## config.mk

```make
export PLATFORM = ihp-sg13g2
export DESIGN_NAME = k005297_bootsync_sequencer
export DESIGN_NICKNAME = d
export VERILOG_FILES = /design/src/rtl/k005297_bootsync_sequencer.sv
export SDC_FILE = /design/constraint.sdc
export NUM_CORES = 1
export LEC_CHECK = 0
export BUFFER_PORTS_ARGS = -buffer_cell sg13g2_buf_1
export CORE_MARGIN = 35
export CORE_UTILIZATION = 25
export CTS_CLUSTER_DIAMETER = 80
export DETAILED_ROUTE_END_ITERATION = 8
export PLACE_DENSITY = 0.49
export SETUP_SLACK_MARGIN = 0.2
export SYNTH_ARGS = -nofsm -noshare
export SYNTH_HDL_FRONTEND = slang
export SYNTH_SLANG_ARGS = --single-unit
```

## constraint.sdc

```tcl
create_clock -name i_MCLK -period 1.2 [get_ports i_MCLK]
set_input_delay 0.24 -clock i_MCLK [delete_from_list [all_inputs] [get_ports i_MCLK]]
set_output_delay 0.24 -clock i_MCLK [all_outputs]
set_load 0.02 [all_outputs]
```

## src/rtl/k005297_bootsync_sequencer.sv

```systemverilog
`default_nettype none
// ============================================================================
// Module   : k005297_bootsync_sequencer
// Purpose  : Boot-time sync sequencer for the bubble-memory access-mode logic.
//            After a CPU start command, it hunts the serial bubble-data-in
//            (BDI) stream for the page sync word. When it finds the word it
//            pulses SYNCED_FLAG_SET_n. In bootloader mode it then drains one
//            page of valid bits and issues the combined CMDREG_RST_n /
//            BDI_EN_SET_n handoff strobe, which selects user mode. All state
//            advances only on 2 MHz clock-enable ticks.
// Ports    : i_MCLK              master clock
//            i_SYS_RST_n         asynchronous active-low reset
//            i_CLK2M_PCEN_n      active-low tick enable
//            i_SYS_RUN_FLAG      0 forces IDLE on any tick
//            i_BMODE_n           0 = bootloader mode, 1 = user mode
//            i_CMD_START         start request (ignored while busy)
//            i_BDI, i_BDI_VALID  serial data bit and its qualifier
//            o_SYNCED_FLAG_SET_n one-tick low pulse on sync match
//            o_CMDREG_RST_n      one-tick low pulse at handoff
//            o_BDI_EN_SET_n      one-tick low pulse at handoff
//            o_SYNC_TIMEOUT      sticky hunt-timeout flag
//            o_BUSY              high whenever the sequencer is not IDLE
// Revision : 1.0  initial release
// ============================================================================
module k005297_bootsync_sequencer #(
  parameter int                  SYNC_LEN     = 16,
  parameter logic [SYNC_LEN-1:0] SYNC_PAT     = 16'h2D4B,
  parameter int                  TIMEOUT_BITS = 1024,
  parameter int                  PAGE_BITS    = 512
) (
  input  logic i_MCLK,
  input  logic i_SYS_RST_n,
  input  logic i_CLK2M_PCEN_n,
  input  logic i_SYS_RUN_FLAG,
  input  logic i_BMODE_n,
  input  logic i_CMD_START,
  input  logic i_BDI,
  input  logic i_BDI_VALID,
  output logic o_SYNCED_FLAG_SET_n,
  output logic o_CMDREG_RST_n,
  output logic o_BDI_EN_SET_n,
  output logic o_SYNC_TIMEOUT,
  output logic o_BUSY
);

  localparam int CNT_MAX = (TIMEOUT_BITS > PAGE_BITS) ? TIMEOUT_BITS : PAGE_BITS;
  localparam int CNT_W   = $clog2(CNT_MAX + 1);

  localparam logic [CNT_W-1:0] CNT_SAT     = CNT_W'(CNT_MAX);
  localparam logic [CNT_W-1:0] TIMEOUT_CNT = CNT_W'(TIMEOUT_BITS);
  localparam logic [CNT_W-1:0] PAGE_CNT    = CNT_W'(PAGE_BITS);
  localparam logic [CNT_W-1:0] SYNC_CNT    = CNT_W'(SYNC_LEN);

  typedef enum logic [2:0] {
    ST_IDLE    = 3'd0,
    ST_HUNT    = 3'd1,
    ST_SYNCED  = 3'd2,
    ST_DRAIN   = 3'd3,
    ST_HANDOFF = 3'd4
  } state_t;

  state_t              state, state_nxt;
  logic [SYNC_LEN-1:0] shreg, shreg_nxt;
  logic [CNT_W-1:0]    bitcnt, bitcnt_nxt;
  logic                synced_n, synced_n_nxt;
  logic                cmdreg_n, cmdreg_n_nxt;
  logic                bdi_en_n, bdi_en_n_nxt;
  logic                timeout, timeout_nxt;
  logic                busy, busy_nxt;

  logic                tick;
  logic [SYNC_LEN-1:0] shift_val;
  logic [CNT_W-1:0]    cnt_inc;

  assign tick      = ~i_CLK2M_PCEN_n;
  // Candidate shift value includes the bit arriving on this tick, so a match
  // is recognised on the same tick the final sync bit is accepted.
  assign shift_val = {shreg[SYNC_LEN-2:0], i_BDI};
  // The counter saturates instead of wrapping. Both HUNT and DRAIN leave
  // before the ceiling is reached, so saturation is only a safety net.
  assign cnt_inc   = (bitcnt == CNT_SAT) ? bitcnt : bitcnt + CNT_W'(1);

  always_ff @(posedge i_MCLK or negedge i_SYS_RST_n) begin
    if (!i_SYS_RST_n) begin
      state    <= ST_IDLE;
      shreg    <= '0;
      bitcnt   <= '0;
      synced_n <= 1'b1;
      cmdreg_n <= 1'b1;
      bdi_en_n <= 1'b1;
      timeout  <= 1'b0;
      busy     <= 1'b0;
    end else if (tick) begin
      state    <= state_nxt;
      shreg    <= shreg_nxt;
      bitcnt   <= bitcnt_nxt;
      synced_n <= synced_n_nxt;
      cmdreg_n <= cmdreg_n_nxt;
      bdi_en_n <= bdi_en_n_nxt;
      timeout  <= timeout_nxt;
      busy     <= busy_nxt;
    end
  end

  // Next-state logic is evaluated as if the current cycle were a tick. The
  // register block above commits it only on real ticks. The strobes default
  // high so that every low pulse lasts exactly one tick period.
  always_comb begin
    state_nxt    = state;
    shreg_nxt    = shreg;
    bitcnt_nxt   = bitcnt;
    synced_n_nxt = 1'b1;
    cmdreg_n_nxt = 1'b1;
    bdi_en_n_nxt = 1'b1;
    timeout_nxt  = timeout;

    if (!i_SYS_RUN_FLAG) begin
      // Losing the run flag overrides everything, including a same-tick
      // match. The timeout flag is left untouched.
      state_nxt = ST_IDLE;
    end else begin
      case (state)
        ST_IDLE: begin
          if (i_CMD_START) begin
            state_nxt   = ST_HUNT;
            shreg_nxt   = '0;
            bitcnt_nxt  = '0;
            timeout_nxt = 1'b0;
          end
        end

        ST_HUNT: begin
          if (i_BDI_VALID) begin
            shreg_nxt  = shift_val;
            bitcnt_nxt = cnt_inc;
            // Match is tested before timeout so that a sync word ending
            // exactly on the last allowed bit still counts.
            if ((shift_val == SYNC_PAT) && (cnt_inc >= SYNC_CNT)) begin
              state_nxt    = ST_SYNCED;
              synced_n_nxt = 1'b0;
            end else if (cnt_inc == TIMEOUT_CNT) begin
              state_nxt   = ST_IDLE;
              timeout_nxt = 1'b1;
            end
          end
        end

        ST_SYNCED: begin
          if (!i_BMODE_n) begin
            state_nxt  = ST_DRAIN;
            bitcnt_nxt = '0;
          end else begin
            state_nxt = ST_IDLE;
          end
        end

        ST_DRAIN: begin
          if (i_BDI_VALID) begin
            bitcnt_nxt = cnt_inc;
            if (cnt_inc == PAGE_CNT) begin
              state_nxt    = ST_HANDOFF;
              cmdreg_n_nxt = 1'b0;
              bdi_en_n_nxt = 1'b0;
            end
          end
        end

        ST_HANDOFF: begin
          state_nxt = ST_IDLE;
        end

        default: begin
          state_nxt = ST_IDLE;
        end
      endcase
    end

    busy_nxt = (state_nxt != ST_IDLE);
  end

  assign o_SYNCED_FLAG_SET_n = synced_n;
  assign o_CMDREG_RST_n      = cmdreg_n;
  assign o_BDI_EN_SET_n      = bdi_en_n;
  assign o_SYNC_TIMEOUT      = timeout;
  assign o_BUSY              = busy;

endmodule
`default_nettype wire

```

; After elaboration in Yosys (flattened, before gate mapping)
; Index checks and enable logic that the tools add are counted.
; Widths: inputs -> output; s select.
[word_totals]
reg_bits = 33
out_inout_bits = 5
wordCells = 62
[classes]
addsub = 1
n_lt_le_gt_ge = 1
n_eq_ne = 13
muxes = 30
bitwise_logic = 1
n_reduce_logical = 9
[op_table]
columns = op, count
row1 = $mux 11, 4
row2 = $pmux 11 s3, 1
row3 = $mux 15, 2
row4 = $pmux 15 s2, 1
row5 = $eq 11x11->1 const B, 2
row6 = $mux 3, 7
row7 = $eq 16x14->1 const B, 1
row8 = $mux 1, 12
row9 = $pmux 3 s4, 1
row10 = $add 11x1->11 const B, 1
row11 = $eq 11x10->1 const B, 1
row12 = $ge 11x5->1 const B, 1
row13 = $ne 2x2->1 const B, 5
row14 = $reduce_and 7->1, 1
row15 = $eq 3x2->1 const B, 2
row16 = $reduce_and 6->1, 1
row17 = $reduce_bool 3->1, 2
row18 = $reduce_and 5->1, 1
row19 = $eq 3x1->1 const B, 1
row20 = $logic_not 3->1, 1
row21 = $mux 2, 1
row22 = $ne 2x1->1 const B, 1
row23 = $pmux 1 s2, 1
row24 = $reduce_bool 2->1, 1
row25 = 3 further kinds, 3

; Longest topological paths before layout
; Gate-level depths: netlist of run 1.
[logic_depth]
ltp_word = 9
ltp_mapped = 9
mapped_depth_nobuf = 6

; Worst setup path after synthesis of run 1
; Ideal clock, no wire load.
[synth_path]
path_type = reg2reg
start = register bitcnt[0]
end = register busy, in the netlist o_BUSY
t_arrival_ns = 1.202
required_time_ns = 1.084
path_slack_ns = -0.118
stages_incl_launch_ff = 8
n_path_buf = 1
cell_sequence = dfrbpq_1 > and4_1 > buf_8 > nand4_1 > or4_1 > or4_1 > o21ai_1 > or3_1
[synth_via]
elab_chain_cells = 9
elab_cells_between_ends = 15
classes_between = add/sub (1) / order compare (1) / eq/ne (3) / mux (8) / reduce/logical (2)
[synth_rtl]
columns = element, line_no
row1 = "start, declared", 64  ; logic [CNT_W-1:0] bitcnt, bitcnt_nxt;
row2 = "start signal, assigned", 96  ; bitcnt <= bitcnt_nxt;
row3 = $add 11x1->11 / $eq 11x11->1 (equally long branches), 81  ; assign cnt_inc = (bitcnt == CNT_SAT) ? bitcnt : bitcnt + CNT_W'(1);
row4 = $mux 11 *, 81
row5 = $ge 11x5->1 / $eq 11x11->1 (equally long branches), "138, 141"
row6 = $logic_and 1x1->1 / $mux 3 (equally long branches), "138, 141"
row7 = $mux 3, 138  ; if ((shift_val == SYNC_PAT) && (cnt_inc >= SYNC_CNT)) begin
row8 = $mux 3, 133  ; if (i_BDI_VALID) begin
row9 = $pmux 3 s4 *, 122  ; case (state)
row10 = $mux 3 *, 117  ; if (!i_SYS_RUN_FLAG) begin
row11 = $reduce_bool 3->1 *, 178  ; busy_nxt = (state_nxt != ST_IDLE);
row12 = "end signal, assigned", 101  ; busy <= busy_nxt;
row13 = "end, declared", 69  ; logic busy, busy_nxt;
; Every way passes the cells marked *; elsewhere a longest branch is shown, timed or not.
; A chain may end at the register's enable or synchronous reset.

; Worst setup path after layout of run 1
[layout_path]
start = register bitcnt[1]
end = register busy, in the netlist o_BUSY
; The elaborated chain is that of the path after synthesis.

==> results of run 1 <==
==> kinds of logic after synthesis <==
kind of cell	synth area share
AND/OR/NAND/NOR	0.2985
AO/OA/AOI/OAI	0.1362
flip-flops	0.4953
buffers and inverters	0.06448
multiplexers	0.005559
==> placed cells by master (no fill, tap or decap), drive strengths merged, types with 2 or more instances in the layout <==
cell	synthesis	routed
nand3	7	7
and4	2	2
a21o	2	2
nand2b	6	6
buf	13	95
nand4	7	7
and2	4	4
nand2	46	46
o21ai	33	33
or3	2	2
nor4	5	5
or2	2	2
a21oi	12	12
nor2	6	6
or4	6	6
inv	14	21
dfrbpq	33	33
nor3	13	13
nor2b	2	2
==> report_power, final <==
| group | switching (uW) | total, uW | internal [uW] |
|---|---|---|---|
| combinational | 378 | 723 | 345 |
| clock | 291 | 583 | 292 |
| sequential | 59.0 | 1780 | 1720 |
==> path summary, 6_finish.rpt <==
kind | from | endpoint | slack (ns) | depth (start not counted)
max reg2reg | bitcnt[1] | o_BUSY | -0.03 | 7
max in group asynchronous | i_SYS_RST_n | shreg[14] | 0.60 | 3
max | bitcnt[1] | o_BUSY | -0.03 | 7
min reg2reg | shreg[11] | shreg[11] | 0.29 | 2
min in group asynchronous | i_SYS_RST_n | shreg[10] | 0.36 | 1
min | i_BDI | shreg[0] | 0.28 | 4
==> through the flow <==
| stage | worst slack [ns] | power, uW |
|---|---|---|
| after floorplan | -0.08408 | 2143 |
| after global placement | -0.05243 | 2323 |
| after detailed placement | -0.1073 | 2335 |
| after CTS | -0.05198 | 2934 |
| after global routing | -0.1350 | 3228 |
| final | -0.03094 | 3086 |
==> timing repair <==
action	4_1_cts	5_1_grt
endpoints found under the setup margin	30	33
pin swaps	6	22
hold buffers	0	0
hold endpoints to repair	0	0
setup buffers	7	19
gates resized for setup	11	54
==> metal layers <==
metal | routed length [um] | share of wire
Metal5 | 0 | 0
Metal2 | 3740 | 0.55
Metal4 | 84 | 0.012
Metal3 | 2985 | 0.44
==> critical path: stages, from the launching register on <==
cell      delay [ns]
dfrbpq_2        0.19
and4_2          0.19
nand4_1         0.10
buf_4           0.10
or4_1           0.18
or4_1           0.19
o21ai_1         0.06
or3_1           0.10
==> flip-flops by register name, summed over array words and instances, names as in the netlist <==
name                 count
o_SYNCED_FLAG_SET_n      1
bitcnt                  11
state                    3
o_BUSY                   1
o_BDI_EN_SET_n           1
shreg                   15
o_SYNC_TIMEOUT           1
==> cell type report <==
type | instances | share of cell area
Sequential cell | 33 | 0.3688
Clock buffer | 9 | 0.02957
Multi-Input combinational cell | 158 | 0.3614
Clock inverter | 7 | 0.008624
Timing Repair Buffer | 86 | 0.2140
Inverter | 14 | 0.01766
==> flow_metrics.tcl, run 1 <==
set metrics [dict create \
    tapCellCount 0 \
    grt_pass1_vias 1706 \
    start_kind "flip-flop" \
    fin_setup_tns_ns -0.09607 \
    grtUsagemetal3 0.04590 \
    routed_wl_mm 6.809 \
    multi_input_area_sq_um 1597 \
    hold_ws_ns 0.2752 \
    status "finished, violations left" \
    maxCapViolations 0 \
    routabilityCongestion 0.4639 \
    violations "setup timing" \
    hold_viol 0 \
    synth.avg_cell_area_sq_um 14.97 \
    grt_use_metal2 0.06123 \
    path_class "flip-flop to flip-flop" \
    synth_warnings 1 \
    powerDensity_nw_per_um2 698.4 \
    post-synth-top-count-cell "nand2_1" \
    synthCells 218 \
    cts_tree "built" \
    grt-busiest-layer "Metal2" \
    arrival_ns 1.35 \
    setup_ws_ns -0.03094 \
    seqCellArea_sq_um 1629 \
    setup_violations 4 \
    clock_skew_ns 0.003349 \
    grtUsageTotal 0.02642 \
    antenna_found_initial 0 \
    ir_worst_vdd_mv 6.573 \
    die_y_um 184.3 \
    viasPerCell 5.811 \
    numClockSinks 33 \
    synth_top_flop_cell "dfrbpq_1" \
    synth_nets 226 \
    dp_cells 265 \
    rows 29 \
    drv_slew 0 \
    firstDrtPassIters 4 \
    leakage_uw 0.5208 \
    synthTopCellsByCount "nand2_1, dfrbpq_1, o21ai_1" \
    portBuffers 12 \
    vias 1784 \
    wl_per_cell_um 22.18 \
    post-synth-top-area-cell "dfrbpq_1" \
    finalCriticalPeriod_ns 1.231 \
    grt_overflow_total 0 \
    postLayoutCoreUtil 0.3543 \
    layout.cells.non_filler 307 \
    holdCritPathClass "input port to flip-flop" \
    ant_nets 0 \
    cp.required_ns 1.32 \
    place_area_sq_um 3680 \
    boundaryPins 13 \
    synth_seq_cells 33 \
    final_nets 310 \
    ys_top_cells_by_area "dfrbpq_1, nand2_1, o21ai_1, nor3_1, a21oi_1" \
    relSlewSlack 0.9124 \
    die-width_um 184.3 \
    clock-root-buffer "buf_4" \
    rsz0062_at_grt "yes" \
    yosysUniqueCellTypes 26 \
    dieArea_sq_um 33950 \
    fin_crit_sh 1.026 \
    diodes 0 \
    endpoint_kind "flip-flop" \
    use_metal4 0 \
    clk_latency_ns 0.23 \
    hpwl_mm 4.964 \
    htree_levels 3 \
    fmax_ghz 0.8124 \
    numCtsBuffers 9 \
    cts_buffer_depth 2 \
    synth.top_cell.area_share 0.4953 \
    crit_fanout 4 \
    netlist_area_sq_um 3264 \
    syn_to_final_growth_pct 35.35 \
    layout-drive-gt1-share 0.2638 \
    fanout_violations 0 \
    drt_iter0_markers 63 \
    core_area_sq_um 12470 \
    initial_core_util 0.2617 \
    grt_max_degree 9 \
    drc 0 \
    grt_pass1_wl_mm 10.20 \
    n_fill_cell 839 \
    ys_seq_area_frac 0.4953 \
    tightest_slew_ns 0.2196 \
    clk_pin_slew_ns 0.04 \
    fin_area_sq_um 4418 \
]
No activity file was read; power rests on OpenSTA's default activity.
==> inputs of run 2 (changes only) <==
- ABC_AREA: not set -> 1
- CTS_CLUSTER_SIZE: not set -> 4
==> flow_metrics.tcl, run 2 <==
set metrics [dict create \
    status "finished, violations left" \
    violations "setup timing" \
    synth_seq_cells 33 \
    sequentialPowerShare 0.640 \
    tapCellCount 0 \
    maxCapViolations 0 \
    synth.avg_cell_area_sq_um 14.24 \
    holdCritPathClass "input port to flip-flop" \
    viasPerCell 5.236 \
    numClockSinks 33 \
    swShare 0.1959 \
    grt_pass1_wl_mm 10.61 \
    post-synth-top-count-cell "inv_1" \
    fmax_ghz 0.6523 \
    synth_nets 243 \
    rsz0062_at_grt "yes" \
    hpwl_mm 4.969 \
    ant_nets 0 \
    initial_core_util 0.2649 \
    antenna_found_initial 0 \
    vias 1775 \
    die-width_um 185.7 \
    cts_tree "built" \
    synth.top_cell.area_share 0.4832 \
    drc 0 \
    powerDensity_nw_per_um2 553.6 \
    layout.cells.non_filler 339 \
    post-synth-top-area-cell "dfrbpq_1" \
    grtUsageTotal 0.02736 \
    netlist_area_sq_um 3346 \
    place_area_sq_um 3932 \
    r2r_end "state[0]" \
    cts_buffer_depth 2 \
    fin_total_pwr_uw 2462 \
    numCtsBuffers 9 \
    tightest_slew_ns 0.2235 \
    grt_overflow_total 0 \
    ir_worst_vdd_mv 3.699 \
    fin_setup_tns_ns -2.081 \
    synth_warnings 1 \
    crit_end "state[0]" \
    min_path_cells 4 \
    metal4_length_um 109 \
    synthCells 235 \
    endpoint_kind "flip-flop" \
    switchingPower_uw 482.2 \
    hold_ws_ns 0.2644 \
    final_cell_mix "buf_1, inv_1, nand3_1, o21ai_1, dfrbpq_1" \
    synth_top_flop_cell "dfrbpq_1" \
    grt_max_degree 9 \
    dieArea_sq_um 34480 \
    largest_register_ffs 15 \
    pwr-share-comb 0.120 \
    boundaryPins 13 \
    r2r_setup_slack_ns -0.33 \
    routed.top_layer "Metal4" \
    hold_viol 0 \
    die_y_um 185.7 \
    drv_slew 0 \
    grt_pass1_vias 1851 \
    crit_fanout 4 \
    arrival_ns 1.65 \
    ys_seq_area_frac 0.4832 \
    n_fill_cell 846 \
    reg.largest.list "shreg: 15 flops, bitcnt: 11 flops, state: 3 flops" \
    clkPwrFrac 0.240 \
    wl_metal2_mm 3.436 \
    htree_levels 3 \
    layout-drive-gt1-share 0.2242 \
    clock_skew_ns 0.007257 \
    relSlewSlack 0.9109 \
    crit_start "bitcnt[2]" \
    syn_to_final_growth_pct 32.92 \
    fanout_violations 0 \
    firstDrtPassIters 4 \
    dp_cells 301 \
    drt_iter0_markers 71 \
    clock-root-buffer "buf_4" \
    setup_ws_ns -0.3330 \
    clk_latency_ns 0.23 \
    leakage_uw 0.5299 \
    setup_violations 8 \
    reg2reg_from "bitcnt[2]" \
    start_kind "flip-flop" \
    wl_per_cell_um 19.53 \
    path_class "flip-flop to flip-flop" \
    cp.required_ns 1.31 \
    metal3WireLength_mm 3.073 \
    p_int_uw 1979 \
    synthTopCellsByCount "inv_1, dfrbpq_1, nand2_1" \
    rows 29 \
    routabilityCongestion 0.4749 \
    max_flop_register "shreg" \
    fin_crit_sh 1.278 \
    routed_wl_mm 6.619 \
    final_common_cell "buf_1" \
    fin_area_sq_um 4447 \
    core_area_sq_um 12630 \
    clk_pin_slew_ns 0.04 \
    diodes 0 \
    yosysUniqueCellTypes 25 \
    ys_top_cells_by_area "dfrbpq_1, inv_1, nand3_1, o21ai_1, nand2_1" \
    final_nets 342 \
    finalCriticalPeriod_ns 1.533 \
    portBuffers 12 \
    reg2reg_depth 16 \
]
[run 2: how the worst min path moves through the flow]
stage                    from   endpoint  slack [ns]
floorplan           shreg[10]  shreg[11]        0.27
global placement    shreg[10]  shreg[11]        0.28
detailed placement   shreg[5]   shreg[6]        0.28
CTS                     i_BDI   shreg[0]        0.26
global route            i_BDI   shreg[0]        0.26
finish                  i_BDI   shreg[0]        0.26
[run 2: kinds of logic (layout without fill, tap and decap cells)]
logic type / Yosys count / count (layout) / synth area share
AO/OA/AOI/OAI: 34 / 34 / 0.09489
XOR/XNOR: 6 / 6 / 0.02603
buffers and inverters: 52 / 156 / 0.09328
flip-flops: 33 / 33 / 0.4832
AND/OR/NAND/NOR: 110 / 110 / 0.3026
[run 2: repair_timing]
item / CTS / global route
gates cloned: 0 / 0
pin swaps: 11 / 4
endpoints found under the setup margin: 32 / 33
hold buffers: 0 / 0
setup buffers: 14 / 8
gates resized for setup: 9 / 21
[run 2: final cells by class]
class | count | area (sq um) | share of cell area
sequential | 33 | 1628 | 0.3660
multi-input combinational | 150 | 1490 | 0.3350
timing repair buffer | 94 | 874.5 | 0.1967
inverter | 46 | 286.7 | 0.06446
clock buffer | 9 | 130.6 | 0.02938
clock inverter | 7 | 38.10 | 0.008568
[run 2: stage by stage]
| stage | util | setup WS (ns) |
|---|---|---|
| floorplan | - | -0.2943 |
| global placement | 0.3114 | -0.2927 |
| detailed placement | 0.3114 | -0.3178 |
| CTS | 0.3345 | -0.3020 |
| global route | 0.3522 | -0.4564 |
| finish | 0.3522 | -0.3330 |
[run 2: metal layers]
layer   track usage  up-vias
Metal5            0        -
Metal4            0        0
Metal3      0.04820       16
Metal2      0.06256      770
Metal1            -      989
[run 2: critical path: stages, from the launching register on]
cell      delay (ns)
dfrbpq_2        0.19
inv_2           0.03
nor3_2          0.12
buf_1           0.10
nand4_1         0.10
buf_4           0.12
nor3_2          0.10
nand3_1         0.11
nand2_2         0.08
buf_1           0.08
nand2_1         0.07
nand2_2         0.05
nand2_2         0.04
nor2_2          0.05
nor2_2          0.04
nor2b_2         0.06
nand2b_1        0.08
[run 2: power by group through the flow]
stage	Clock, uW	Combinational [uW]	Sequential, uW
6_report	591	296	1580
5_1_grt	676	328	1580
4_1_cts	606	263	1570
3_5_place_dp	0	253	1590
3_3_place_gp	0	255	1590
2_1_floorplan	0	136	1590
==> inputs of run 3 (changes only) <==
- CORE_UTILIZATION: 25 -> 45
- PLACE_DENSITY: 0.49 -> 0.74
- clock period: 1.2 -> 1.4 ns (I/O delays scaled with it)
==> flow_metrics.tcl, run 3 (synthesis gave the netlist of run 2 again) <==
set metrics [dict create \
    path_buf_inv 2 \
    hold_viol 0 \
    viasPerCell 5.456 \
    grt_max_degree 9 \
    ir_worst_vdd_mv 5.548 \
    path_common_cell "nand2_2" \
    numCtsBuffers 9 \
    die-width_um 156.2 \
    layout-drive-gt1-share 0.1782 \
    routed_wl_mm 6.306 \
    clock_skew_ns 0.004835 \
    final_common_cell "buf_1" \
    grtUsageTotal 0.03644 \
    clk_latency_ns 0.22 \
    endpoint_kind "flip-flop" \
    critPathTopFamily "simple AND/OR/NAND/NOR gates" \
    rsz0062_at_grt "yes" \
    crit_fanout 5 \
    wl_per_cell_um 19.05 \
    grt_use_metal2 0.09337 \
    clk_pin_slew_ns 0.04 \
    drv_slew 0 \
    powerDensity_nw_per_um2 488.3 \
    violations "setup timing" \
    finalCriticalPeriod_ns 1.584 \
    grt_overflow_total 0 \
    grt_pass1_wl_mm 10.24 \
    boundaryPins 13 \
    fanout_violations 0 \
    firstDrtPassIters 4 \
    leakage_uw 0.1994 \
    cts_buffer_depth 2 \
    grtUsagemetal3 0.05629 \
    place_area_sq_um 3759 \
    postLayoutCoreUtil 0.5876 \
    core_area_sq_um 7145 \
    vias 1806 \
    antenna_found_initial 0 \
    cp.required_ns 1.51 \
    tightest_slew_ns 0.2196 \
    setup_violations 9 \
    routabilityCongestion 0.4874 \
    use_metal4 0 \
    htree_levels 3 \
    path_class "flip-flop to flip-flop" \
    grt_pass1_vias 1778 \
    final_cell_mix "buf_1, inv_1, dfrbpq_1" \
    initial_core_util 0.4683 \
    hpwl_mm 4.503 \
    reg.largest.list "shreg: 15 flops, bitcnt: 11 flops, state: 3 flops" \
    cts_tree "built" \
    grt-busiest-layer "Metal2" \
    rows 22 \
    start_kind "flip-flop" \
    fin_area_sq_um 4199 \
    holdCritPathClass "input port to flip-flop" \
    max_flop_register "shreg" \
    wl_metal2_mm 3.414 \
    n_fill_cell 413 \
    fmax_ghz 0.6312 \
    cpPeakStageDelay_ns 0.19 \
    fin_total_pwr_uw 2050 \
    arrival_ns 1.69 \
    diodes 0 \
    die_y_um 156.2 \
    relSlewSlack 0.9124 \
    drc 0 \
    crit_path_cell_trace "nand2_2 -> nor3_2 -> nand3_1 -> buf_4 -> nor3_2 -> nand3_1 -> nand2_1 -> nand2_2 -> buf_1 -> nand2_1 -> nand2_2 -> nand2_2 -> nor2_2 -> nor2_2 -> nor2b_2 -> nor2b_2 -> nand2_2" \
    metal4_length_um 233 \
    largest_register_ffs 15 \
    fin_crit_sh 1.132 \
    ant_nets 0 \
    dieArea_sq_um 24410 \
    setup_ws_ns -0.1842 \
    critPathSlowestCell "dfrbpq_2" \
    status "finished, violations left" \
    final_nets 334 \
    clock-root-buffer "buf_4" \
    maxCapViolations 0 \
    layout.cells.non_filler 331 \
    drt_iter0_markers 129 \
    dp_cells 290 \
    syn_to_final_growth_pct 25.49 \
    metal3WireLength_mm 2.657 \
    tapCellCount 0 \
    portBuffers 12 \
    numClockSinks 33 \
]
[run 3: final timing paths]
kind	depth (start not counted)	end	startpoint	slack, ns
max in group asynchronous	2	bitcnt[6]	i_SYS_RST_n	0.77
setup reg to reg	17	o_BUSY	bitcnt[0]	-0.18
setup / recovery	17	o_BUSY	bitcnt[0]	-0.18
min in group asynchronous	1	o_SYNC_TIMEOUT	i_SYS_RST_n	0.34
hold reg to reg	2	shreg[11]	shreg[10]	0.30
hold / removal	3	shreg[0]	i_BDI	0.24
[run 3: per-stage QoR]
step	hold slack [ns]	TNS, ns	worst slack [ns]
after global placement	0.2797	-0.3380	-0.09711
after global routing	0.2422	-2.556	-0.3364
after CTS	0.2269	-0.7209	-0.1459
final	0.2408	-1.220	-0.1842
after detailed placement	0.2874	-0.7040	-0.1639
after floorplan	0.2723	-0.2392	-0.09465
[run 3: final cells by class]
class,instances,area (sq um),area share
clock buffer,9,130.6,0.03112
clock inverter,7,38.10,0.009075
inverter,46,268.5,0.06396
multi-input combinational,150,1468,0.3496
sequential,33,1624,0.3868
timing repair buffer,86,669.5,0.1595
[run 3: layer usage]
metal,vias to the layer above,part of all wire
Metal1,974,-
Metal2,783,0.54
Metal3,49,0.42
Metal4,0,0.037
Metal5,-,0
[run 3: worst min-delay path: cells and delay by family]
family	cells	cell delay, ns
buffers and inverters	1	0.06
AND/OR/NAND/NOR	1	0.04
AO/OA/AOI/OAI	1	0.04
[run 3: repair_timing]
action | 4_1_cts | 5_1_grt
hold buffers | 0 | 0
pin swaps | 5 | 8
setup buffers | 19 | 6
gates resized for setup | 8 | 14
setup endpoints to repair | 18 | 31
[run 3: report_power, final]
part	internal (uW)	total, uW	switching [uW]
clock	250	482	231
sequential	1330	1350	19.5
combinational	86.8	217	130
total	1670	2050	381
